--- src/rtl/min_window_averager.sv ---
// min_window_averager
// Accepts samples from the minimum stage over a 4-phase dav_/rfd handshake,
// accumulates a window of 2**LOG2N samples, then offers the truncated average
// and the window peak over a second 4-phase handshake (dav_out_/rfd_out).
// While a result is pending, rfd stays low, so upstream is held off.
// LOG2N is intended to lie in 0..4.

module min_window_averager #(
  parameter int W     = 8,
  parameter int LOG2N = 2
) (
  input  logic         clock,
  input  logic         reset,
  input  logic         dav_,
  input  logic [W-1:0] min,
  output logic         rfd,
  output logic         dav_out_,
  input  logic         rfd_out,
  output logic [W-1:0] avg,
  output logic [W-1:0] peak
);

  // The accumulator is wide enough to hold N full-scale samples.
  // The counter has one extra bit so that it can hold the value N itself.
  localparam int ACC_W = W + LOG2N;
  localparam int CNT_W = LOG2N + 1;
  localparam int N     = 1 << LOG2N;

  typedef enum logic [1:0] {
    S_IDLE = 2'd0,
    S_ACK  = 2'd1,
    S_OUT  = 2'd2,
    S_DONE = 2'd3
  } state_t;

  state_t             state;
  state_t             next_state;
  logic [ACC_W-1:0]   acc;
  logic [CNT_W-1:0]   cnt;
  logic [W-1:0]       pk;
  logic               window_full;

  assign window_full = (cnt == CNT_W'(N));

  // State register; reset abandons any window or pending result at once.
  always_ff @(posedge clock or posedge reset) begin
    if (reset) begin
      state <= S_IDLE;
    end else begin
      state <= next_state;
    end
  end

  // Next-state decode for the two back-to-back 4-phase handshakes.
  always_comb begin
    next_state = state;
    case (state)
      S_IDLE: if (!dav_)   next_state = S_ACK;
      S_ACK:  if (dav_)    next_state = window_full ? S_OUT : S_IDLE;
      S_OUT:  if (!rfd_out) next_state = S_DONE;
      S_DONE: if (rfd_out)  next_state = S_IDLE;
      default:              next_state = S_IDLE;
    endcase
  end

  // Datapath and registered handshake outputs. The outputs are driven only
  // from flops, so no input reaches an output combinationally. min is
  // captured only in S_IDLE, so a sample is counted exactly once even if
  // dav_ stays low. avg and peak hold until the next window completes.
  always_ff @(posedge clock or posedge reset) begin
    if (reset) begin
      rfd      <= 1'b1;
      dav_out_ <= 1'b1;
      avg      <= '0;
      peak     <= '0;
      acc      <= '0;
      cnt      <= '0;
      pk       <= '0;
    end else begin
      case (state)
        S_IDLE: begin
          if (!dav_) begin
            acc <= acc + ACC_W'(min);
            if (cnt == '0 || min > pk) begin
              pk <= min;
            end
            cnt <= cnt + CNT_W'(1);
            rfd <= 1'b0;
          end
        end
        S_ACK: begin
          if (dav_) begin
            if (window_full) begin
              avg      <= W'(acc >> LOG2N);
              peak     <= pk;
              dav_out_ <= 1'b0;
            end else begin
              rfd <= 1'b1;
            end
          end
        end
        S_OUT: begin
          if (!rfd_out) begin
            dav_out_ <= 1'b1;
          end
        end
        S_DONE: begin
          if (rfd_out) begin
            acc <= '0;
            cnt <= '0;
            rfd <= 1'b1;
          end
        end
        default: ;
      endcase
    end
  end

endmodule
--- config.mk ---
export PLATFORM = asap7
export DESIGN_NAME = min_window_averager
export DESIGN_NICKNAME = d
export VERILOG_FILES = /design/src/rtl/min_window_averager.sv
export SDC_FILE = /design/constraint.sdc
export NUM_CORES = 1
export LEC_CHECK = 0
export BUFFER_PORTS_ARGS = -buffer_cell BUFx2_ASAP7_75t_R
export CORE_MARGIN = 2.5
export CORE_UTILIZATION = 53
export CORNER = TC
export CTS_BUF_LIST = BUFx4_ASAP7_75t_R BUFx8_ASAP7_75t_R
export DETAILED_ROUTE_END_ITERATION = 16
export GPL_ROUTABILITY_DRIVEN = 0
export PLACE_DENSITY_LB_ADDON = 0.3
export SLEW_MARGIN = 10
export SYNTH_ARGS = -nofsm -noshare
export SYNTH_HDL_FRONTEND = slang
export SYNTH_SLANG_ARGS = --single-unit
--- constraint.sdc ---
# times in ps, capacitances in fF
create_clock -name clock -period 760 [get_ports clock]
set_input_delay 38 -clock clock [delete_from_list [all_inputs] [get_ports clock]]
set_output_delay 38 -clock clock [all_outputs]
set_load 1 [all_outputs]
==> results.tsv, run 1 <==
stage	metric	value	unit
worst_setup_path	r2r_start	state[1]	
final_layout	syn2layout_area_growth	13.5	%
placed_design	pre_cts_ws	395	ps
sta	hold_viol	0	
power	ir_worst_vdd	1.66	mV
global_routing	globalRouteOverflowTotal	0	
global_routing	grt_pass1_wl	1.05	mm
sta	relSlewSlack	0.521	
floorplanning	core_area	66.9	um^2
sta	setup_viol	0	
placed_design	dp_hpwl	489	um
final_layout	drive_gt1_frac	0.320	
floorplanning	dieWidth	13.3	um
sta	fmax	2680	MHz
global_routing	grt_usage	0.0445	
worst_setup_path	worst-r2r-setup-slack	387	ps
cts	ctsHoldBuffers	0	
cts	path_clk_slew	22	ps
final_layout	antenna_cells	0	
worst_setup_path	end_kind	flop	
power	power.density	8200	nW/um^2
power	total_leakage_power	26.7	nW
placed_design	place_area	41.0	um^2
cts	cts_setup_buffers	0	
run	cap_violations	0	
final_layout	multi_input_area	18.0	um^2
min_path	holdPathStages	3	
logic_synthesis	synth_area	36.7	um^2
logic_synthesis	synth_cells	256	
logic_synthesis	ys_seq_area_frac	0.424	
logic_synthesis	yosys_warnings	1	
routing	vias	2448	
sta	fin_tns_setup	0	ps
final_layout	seq_area	15.5	um^2
sta	timing.final.ws_setup	387	ps
sta	period_minus_slack	373	ps
placed_design	numPortBuffers	29	
logic_synthesis	ys.flop_type	DFFASRHQNx1	
logic_synthesis	syn_avg_cell_area	0.143	um^2
worst_setup_path	critPathLaunchType	flop	
sta	finalClockSkew	3.17	ps
routing	drc	0	
cts	cts.sinks	41	
routing	viasPerCell	6.46	
routing	postRouteAntennaNets	0	
routing	wl_per_cell	1.69	um
cts	ctsResizeCount	0	
min_path	holdCritStartpoint	rfd_out	
routing	drt_pass1_iterations	4	
floorplanning	rows	30	
routing	drtIter0Drc	36	
final_layout	num-nets-final	332	
outcome	status	finished clean	
worst_setup_path	r2r_end	pk[7]	
floorplanning	io_pins	30	
cts	cts_tree	done	
global_routing	grt_max_degree	42	
sta	max_slew.worst_pin.slew	153	ps
floorplanning	die_h	13.3	um
cts	cts_root_buffer	BUFx4	
cts	cts.htree.levels	2	
worst_setup_path	worstPathArrival	412	ps
worst_setup_path	critPathKind	flop to flop	
sta	rsz0062_at_grt	no	
cts	cts_buffers	5	
global_routing	grt_pass1_vias	2154	
min_path	hold_path_end	state[1]	
logic_synthesis	synth_seq_cells	41	
routing	drt_wl_total	639	um
cts	cts_max_path_buffers	2	
worst_setup_path	cp.required	799	ps
worst_setup_path	path_max_fanout	16	
min_path	hold_class	input pin to flop	
worst_setup_path	worstRegToRegCells	5	
logic_synthesis	synthDistinctLibCells	35	
cts	clock_latency	56	ps
logic_synthesis	synth-async-reset-ratio	1.00	
final_layout	fillCellCount	363	
floorplanning	start_util	0.548	
final_layout	fin_area	41.6	um^2
sta	period_share	0.491	
sta	maxSlewViolCount	0	
floorplanning	die_area	177	um^2
sta	hold_ws	9.84	ps
synth_stat cells (4+ instances only):
cell	number	share of area
OAI21x1	10	0.032
OR2x2	6	0.014
AOI21x1	12	0.038
AO22x1	4	0.014
BUFx2	8	0.016
OR3x1	5	0.012
OA21x2	26	0.072
OA211x2	5	0.016
MAJx2	9	0.032
AO221x1	5	0.020
AND3x1	17	0.041
AO21x1	17	0.041
NAND2x1	14	0.033
INVx1	38	0.045
AND2x2	4	0.0095
XOR2x2	7	0.031
DFFASRHQNx1	41	0.42
XNOR2x2	5	0.022
placed cells by master, fill, tap and decap left out, types with 6 or more instances in the layout:
master and count:
DFFASRHQNx1 41, TIEHIx1 41, OAI21x1 10, AND3x1 17
OA21x2 26, AOI21x1 12, OR2x2 6, BUFx2 29
AO21x1 17, XOR2x2 7, INVx1 38, MAJx2 9
NAND2x1 14
how the worst max path moves through the flow:
stage	endpoint	cells past startpoint	start
floorplan	acc[9]	11	acc[0]
global placement	pk[0]	5	state[1]
detailed placement	pk[5]	5	state[1]
CTS	pk[7]	5	state[1]
global route	pk[7]	5	state[1]
finish	pk[7]	5	state[1]
registers in the layout, summed over array words and instances (netlist names):
| register | count |
|---|---|
| dav_out_ | 1 |
| acc | 10 |
| state | 2 |
| cnt | 3 |
| avg | 8 |
| pk | 8 |
| rfd | 1 |
| peak | 8 |
area by class of cell:
class / count / area share
Multi-Input combinational cell: 162 / 0.433
Sequential cell: 41 / 0.373
Timing Repair Buffer: 30 / 0.0529
Tie cell: 41 / 0.0431
Tap cell: 60 / 0.0420
Inverter: 38 / 0.0399
Clock buffer: 5 / 0.0123
Clock inverter: 2 / 0.00315
stage by stage:
| step | total power, mW | instances | utilization |
|---|---|---|---|
| after floorplan | 0.284 | 296 | - |
| after global placement | 0.309 | 372 | 0.612 |
| after detailed placement | 0.312 | 372 | 0.612 |
| after CTS | 0.344 | 379 | 0.622 |
| after global routing | 0.357 | 379 | 0.622 |
| final | 0.341 | 379 | 0.622 |
where the power goes:
group | internal [mW] | switching (mW) | leakage [nW] | total [mW]
logic | 0.0928 | 0.0767 | 18.5 | 0.170
clock network | 0.0128 | 0.0199 | 0.725 | 0.0328
registers | 0.109 | 0.0305 | 7.48 | 0.139
critical path: stages (launching register included):
cell         delay, ps
DFFASRHQNx1         83
INVx1               30
OR3x1               84
OR3x1               96
NAND2x1             30
OA21x2              26
logic make-up (layout without fill, tap and decap cells):
| group | after synthesis | count (layout) | share of synthesized area |
|---|---|---|---|
| AOI/OAI and AO/OA | 85 | 85 | 0.258 |
| and+or+nand+nor | 53 | 53 | 0.134 |
| buffers and inverters | 52 | 75 | 0.0835 |
| DFF | 41 | 41 | 0.424 |
| xor gates and xnor gates | 14 | 14 | 0.0620 |
| adders and majority gates | 10 | 10 | 0.0378 |
| other | 1 | 41 | 0.00119 |
per-layer routing:
layer,part of all wire,vias up,track usage,wire length (um)
M6,0,0,0,0
M7,0,-,0,0
M2,0.39,1341,0.104,252
M1,-,945,-,-
M3,0.47,139,0.0813,298
M5,0.041,0,0.0156,26
M4,0.095,23,0.0160,61
(Power assumes the default switching activity.)
==> run 2, diff against run 1 <==
==> constraint.sdc (replaced) <==
# times in ps, capacitances in fF
create_clock -name clock -period 310 [get_ports clock]
set_input_delay 15.5 -clock clock [delete_from_list [all_inputs] [get_ports clock]]
set_output_delay 15.5 -clock clock [all_outputs]
set_load 1 [all_outputs]
==> run 2 against run 1 <==
- the run now ends with negative setup slack unresolved
- sequential share of layout area shrank 3.2 points
- clock skew increased by 1.3 ps
- final cell count up 11%
- final area grew 9.5%
- maximum frequency is 11% higher
- total power grew to 2.7 times the previous value
- via count up 9.1%
- critical path depth is 6 higher
- critical path type unchanged
==> results.tsv, run 2 (synthesis gave the netlist of run 1 again) <==
stage	metric	value	unit	change
final_layout	syn2layout_area_growth	24.2	%	
floorplanning	core_area	66.9	um^2	unchanged
power	power.density	20300	nW/um^2	+150%
worst_setup_path	worstPathArrival	387	ps	-25 ps
power	comb_power_share	0.559		+0.063
placed_design	post-place-cells	397		+6.7%
final_layout	antenna_cells	0		unchanged
worst_setup_path	r2r_end	acc[9]		
routing	drt_pass1_iterations	3		-1
power	total_power	0.925	mW	+170%
sta	finalClockSkew	4.49	ps	+1.32 ps
min_path	hold_class	input pin to flop		
worst_setup_path	end_kind	flop		
routing	postRouteAntennaNets	0		unchanged
worst_setup_path	cp.required	362	ps	-438 ps
routing	drt_wl_total	686	um	+7.4%
power	p_seq_frac	0.349		-0.059
worst_setup_path	crit_path_start	acc[0]		
power	ir_worst_vdd	4.52	mV	+170%
sta	hold_viol	0		unchanged
min_path	hold_path_end	state[1]		
placed_design	dp_hpwl	542	um	+11%
cts	clock_latency	57	ps	+2 ps
final_layout	largest_reg_flops	10		unchanged
routing	drtIter0Drc	41		+14%
outcome	status	complete, but fails checks		
floorplanning	rows	30		unchanged
floorplanning	start_util	0.548		unchanged
sta	maxSlewViolCount	0		unchanged
global_routing	grt_usage	0.0477		+0.00322
worst_setup_path	critPathKind	flop to flop		
power	total_leakage_power	31.9	nW	+19%
sta	relSlewSlack	0.526		+0.00504
power	pwr-share-clk	0.092		-0.004
cts	cts_buffers	5		unchanged
sta	fmax	2980	MHz	+11%
worst_setup_path	worstRegToRegCells	11		+6
final_layout	mostFrequentLayoutCells	DFFASRHQNx1 (41), TIEHIx1 (41), BUFx2 (40), INVx1 (37), BUFx3 (31)		
global_routing	globalRouteOverflowTotal	0		unchanged
final_layout	layout.cells.non_filler	422		+11%
routing	vias	2670		+9.1%
global_routing	grt_pass1_wl	1.15	mm	+9.8%
power	swShare	0.365		-0.00718
routing	viasPerCell	6.33		-2.0%
routing	drc	0		unchanged
run	cap_violations	0		unchanged
global_routing	grt_max_degree	22		-48%
sta	period_share	1.08		+0.590
routing	wl_per_cell	1.63	um	-3.6%
floorplanning	dieWidth	13.3	um	unchanged
min_path	holdPathStages	4		+1
cts	cts_root_buffer	BUFx4		
outcome	violations	negative setup slack		
cts	cts.sinks	41		unchanged
final_layout	fin_area	45.6	um^2	+9.5%
sta	max_slew.worst_pin.slew	152	ps	-1.61 ps
final_layout	top_register	acc		
min_path	holdCritStartpoint	rfd_out		
sta	setup_viol	4		+4
placed_design	pre_cts_ws	-25.9	ps	-421 ps
worst_setup_path	r2r_start	acc[0]		
cts	cts_tree	done		
cts	cts_max_path_buffers	2		unchanged
floorplanning	die_area	177	um^2	unchanged
cts	cts.htree.levels	2		unchanged
final_layout	num-nets-final	374		+13%
floorplanning	die_h	13.3	um	unchanged
sta	fin_tns_setup	-61.0	ps	-61.0 ps
worst_setup_path	worst-r2r-setup-slack	-25	ps	-412 ps
final_layout	drive_gt1_frac	0.417		+0.0974
cts	path_clk_slew	25	ps	+3 ps
placed_design	numPortBuffers	29		unchanged
worst_setup_path	path_max_fanout	4		-12
sta	period_minus_slack	335	ps	-37.9 ps
worst_setup_path	critPathLaunchType	flop		
floorplanning	io_pins	30		unchanged
placed_design	place_area	43.4	um^2	+5.8%
power	p_sw	0.338	mW	+170%
sta	timing.final.ws_setup	-25.1	ps	-412 ps
power	p_int	0.587	mW	+170%
global_routing	grt_pass1_vias	2447		+14%
sta	rsz0062_at_grt	yes		
==> run 2: changes by cell type in the layout (fill, tap and decap cells not counted), sizes merged <==
cell	delta
INV	+1
BUF	+42
==> run 2: what timing repair did <==
item | 4_1_cts | 5_1_grt
pin swaps | 13 | 10
gates resized for setup | 0 | 3
hold endpoints to repair | 20 | 0
setup buffers | 3 | 5
gates cloned | 0 | 1
setup endpoints to repair | 4 | 9
hold buffers | 10 | 0
==> run 2: worst max-delay path by stage <==
stage	slack, ps	depth (start not counted)	endpoint
2_1_floorplan	-24	11	acc[9]
3_3_place_gp	-19	11	acc[9]
3_5_place_dp	-26	11	acc[9]
4_1_cts	-29	11	acc[9]
5_1_grt	-38	11	acc[9]
6_report	-25	11	acc[9]
==> run 2: stage by stage <==
stage	hold slack, ps	util
final	1.77	0.681
after detailed placement	46.8	0.648
after floorplan	26.2	-
after global routing	0.889	0.681
after global placement	46.6	0.648
after CTS	0.174	0.672
==> run 2: cell type report <==
class	instances	area, um^2
multi-input combinational	162	18.3
clock buffer	5	0.510
fill	371	21.3
tap	60	1.75
sequential	41	15.5
tie	41	1.79
clock inverter	3	0.204
inverter	38	1.68
timing repair buffer	72	5.77
==> run 2: metal layers <==
metal | wire (um) | global-route usage
M3 | 332 | 0.0934
M6 | 0 | 0
M4 | 65 | 0.0158
M5 | 19 | 0.0120
M7 | 0 | 0
M2 | 268 | 0.110
==> run 2: worst max-delay path, cell delays in order (launching register included) <==
cell         delay [ps]
DFFASRHQNx1          64
INVx1                17
AND2x2               23
FAx1                 21
INVx1                14
MAJx2                25
AO221x1              26
NAND2x1              13
MAJx2                29
MAJx2                34
OA211x2              34
OR3x1                29
==> run 2: power groups by stage <==
stage | logic, mW | registers [mW] | clock network [mW]
5_1_grt | 0.545 | 0.328 | 0.0912
6_report | 0.517 | 0.323 | 0.0853
3_3_place_gp | 0.490 | 0.327 | 0
4_1_cts | 0.504 | 0.324 | 0.0864
3_5_place_dp | 0.496 | 0.329 | 0
2_1_floorplan | 0.369 | 0.333 | 0
==> run 3, diff against run 2 <==
==> constraint.sdc (replaced) <==
# times in ps, capacitances in fF
create_clock -name clock -period 310 [get_ports clock]
set_input_delay 62 -clock clock [delete_from_list [all_inputs] [get_ports clock]]
set_output_delay 62 -clock clock [all_outputs]
set_load 1 [all_outputs]
==> run 3 against run 2 <==
- the run still ends with negative setup slack unresolved
- largest power group unchanged
- worst setup slack worse by 0.12 ps
- clock-buffer cell count is 1 higher
- sequential power hardly changed
- maximum frequency hardly changed
- non-clock buffer count is 2 higher
- critical path depth stayed put
==> results.tsv, run 3 (synthesis gave the netlist of run 1 again) <==
stage	metric	value	unit	change
floorplanning	rows	30		unchanged
routing	drtIter0Drc	89		+120%
outcome	status	complete, but fails checks		
floorplanning	core_area	66.9	um^2	unchanged
sta	setup_viol	11		+7
final_layout	mostFrequentLayoutCells	BUFx3 (43), DFFASRHQNx1 (41), TIEHIx1 (41), INVx1 (35), BUFx2 (30)		
sta	finalClockSkew	3.71	ps	-0.783 ps
sta	rsz0062_at_grt	yes		
routing	postRouteAntennaNets	0		unchanged
global_routing	grt_pass1_vias	2450		+0.12%
sta	hold_ws	27.0	ps	+25.2 ps
sta	fmax	2980	MHz	about the same
routing	wl_m2	268	um	unchanged
final_layout	final_common_cell	BUFx3		
global_routing	grt_usage	0.0489		+0.00127
cts	cts.htree.levels	2		unchanged
cts	clock_latency	57	ps	about the same
sta	timing.final.ws_setup	-25.3	ps	-0.122 ps
worst_setup_path	cp.required	362	ps	about the same
global_routing	globalRouteOverflowTotal	0		unchanged
placed_design	numPortBuffers	29		unchanged
sta	max_slew.worst_pin.slew	150	ps	-1.70 ps
final_layout	num-nets-final	376		+0.53%
global_routing	top_usage_layer	M2		
floorplanning	io_pins	30		unchanged
final_layout	layout.cells.non_filler	424		+0.47%
cts	cts_tree	done		
placed_design	post-place-cells	413		+4.0%
routing	drt_wl_total	703	um	+2.5%
floorplanning	dieWidth	13.3	um	unchanged
worst_setup_path	end_kind	flop		
routing	drt_pass1_iterations	4		+1
cts	cts_max_path_buffers	2		unchanged
power	total_leakage_power	33.0	nW	+3.3%
cts	cts_root_buffer	BUFx4		
worst_setup_path	slowest_delay	68	ps	+4 ps
placed_design	dp_hpwl	560	um	+3.3%
cts	path_clk_slew	26	ps	about the same
worst_setup_path	slowest_stage	DFFASRHQNx1		
worst_setup_path	cpMostUsedCell	MAJx2		
worst_setup_path	crit_chain	INVx2 -> AND2x4 -> FAx1 -> INVx1 -> MAJx2 -> AO221x1 -> NAND2x1 -> MAJx2 -> MAJx2 -> OA211x2 -> OR3x1		
floorplanning	die_area	177	um^2	unchanged
power	ir_worst_vdd	4.18	mV	-7.6%
final_layout	largest_reg_flops	10		unchanged
routing	wl_m4	58	um	-11%
worst_setup_path	path_max_fanout	4		unchanged
final_layout	syn2layout_area_growth	26.2	%	
sta	period_minus_slack	335	ps	+0.122 ps
routing	drc	0		unchanged
final_layout	antenna_cells	0		unchanged
cts	cts.sinks	41		unchanged
global_routing	grtUsagem2	0.111		+0.000805
sta	maxSlewViolCount	0		unchanged
routing	wl_m3	350	um	+5.4%
routing	vias	2621		-1.8%
floorplanning	die_h	13.3	um	unchanged
run	cap_violations	0		unchanged
sta	period_share	1.08		about the same
final_layout	top_register	acc		
power	power.density	20500	nW/um^2	+0.89%
final_layout	fillCellCount	382		+3.0%
outcome	violations	negative setup slack		
cts	ctsHoldBuffers	0		-10
global_routing	grt_max_degree	21		-4.5%
worst_setup_path	critPathKind	flop to flop		
min_path	hold_class	input pin to asynchronous set/reset pin		
global_routing	grt_pass1_wl	1.16	mm	+0.96%
floorplanning	start_util	0.548		unchanged
worst_setup_path	critPathLaunchType	flop		
global_routing	grt_use_m4	0.0144		-0.00133
sta	hold_viol	0		unchanged
cts	cts_buffers	5		unchanged
global_routing	use_m3	0.0970		+0.00354
routing	wl_per_cell	1.66	um	+2.0%
worst_setup_path	worstPathArrival	388	ps	about the same
final_layout	drive_gt1_frac	0.434		+0.0169
sta	relSlewSlack	0.531		+0.00531
routing	viasPerCell	6.18		-2.3%
run 3: cell count changes in the layout (fill, tap and decap cells not counted), sizes merged:
cell	before	now
BUF	77	80
INV	41	40
run 3: path summary, 6_finish.rpt:
path	from	endpoint	slack, ps	cells after the start
hold reg to reg	avg[5]	avg[5]	57	1
hold / removal	reset	avg[4]	27	2
max in group asynchronous	reset	acc[2]	202	3
setup reg to reg	acc[0]	acc[9]	-25	11
setup / recovery	acc[0]	acc[9]	-25	11
min in group clock	rfd_out	state[1]	31	3
run 3: power by group:
part | leakage, nW | switching [mW] | internal (mW)
Combinational | 24.5 | 0.231 | 0.294
Sequential | 7.48 | 0.0602 | 0.266
Clock | 1.01 | 0.0538 | 0.0429
run 3: critical path: cells and delay by family, from the launching register on:
| kind | cells | cell delay (ps) |
|---|---|---|
| compound gates | 2 | 61 |
| fa+ha+maj | 4 | 108 |
| buf+inv | 2 | 28 |
| flops | 1 | 68 |
| simple gates | 3 | 63 |
run 3: stage by stage:
step	util	setup TNS (ps)	power, mW	area [um^2]	worst slack [ps]
2_1_floorplan	-	-68.8	0.704	38.8	-30.4
3_5_place_dp	0.670	-245	0.842	44.8	-36.1
5_1_grt	0.692	-192	0.988	46.3	-37.7
4_1_cts	0.685	-60.4	0.942	45.9	-22.3
3_3_place_gp	0.670	-204	0.832	44.8	-33.2
6_report	0.692	-82.1	0.948	46.3	-25.3
run 3: per-layer routing:
| layer | up-vias | share of wire |
|---|---|---|
| M7 | - | 0 |
| M6 | 0 | 0 |
| M5 | 2 | 0.036 |
| M4 | 24 | 0.083 |
| M3 | 118 | 0.50 |
| M2 | 1442 | 0.38 |
| M1 | 1035 | - |
run 3: layout make-up:
type	count	area [um^2]	area share
multi-input cells	162	18.6	0.401
repair buffers	74	6.09	0.132
flip-flops and latches	41	15.5	0.336
well taps	60	1.75	0.0378
clock buffers	6	0.685	0.0148
tie cells	41	1.79	0.0387
clock inverters	2	0.160	0.00346
inverters	38	1.71	0.0369
run 3: repair_timing:
| item | in CTS | in global routing |
|---|---|---|
| setup buffers | 2 | 1 |
| pin swaps | 14 | 11 |
| gates cloned | 0 | 1 |
| resized for setup | 1 | 6 |
| setup endpoints to repair | 5 | 14 |
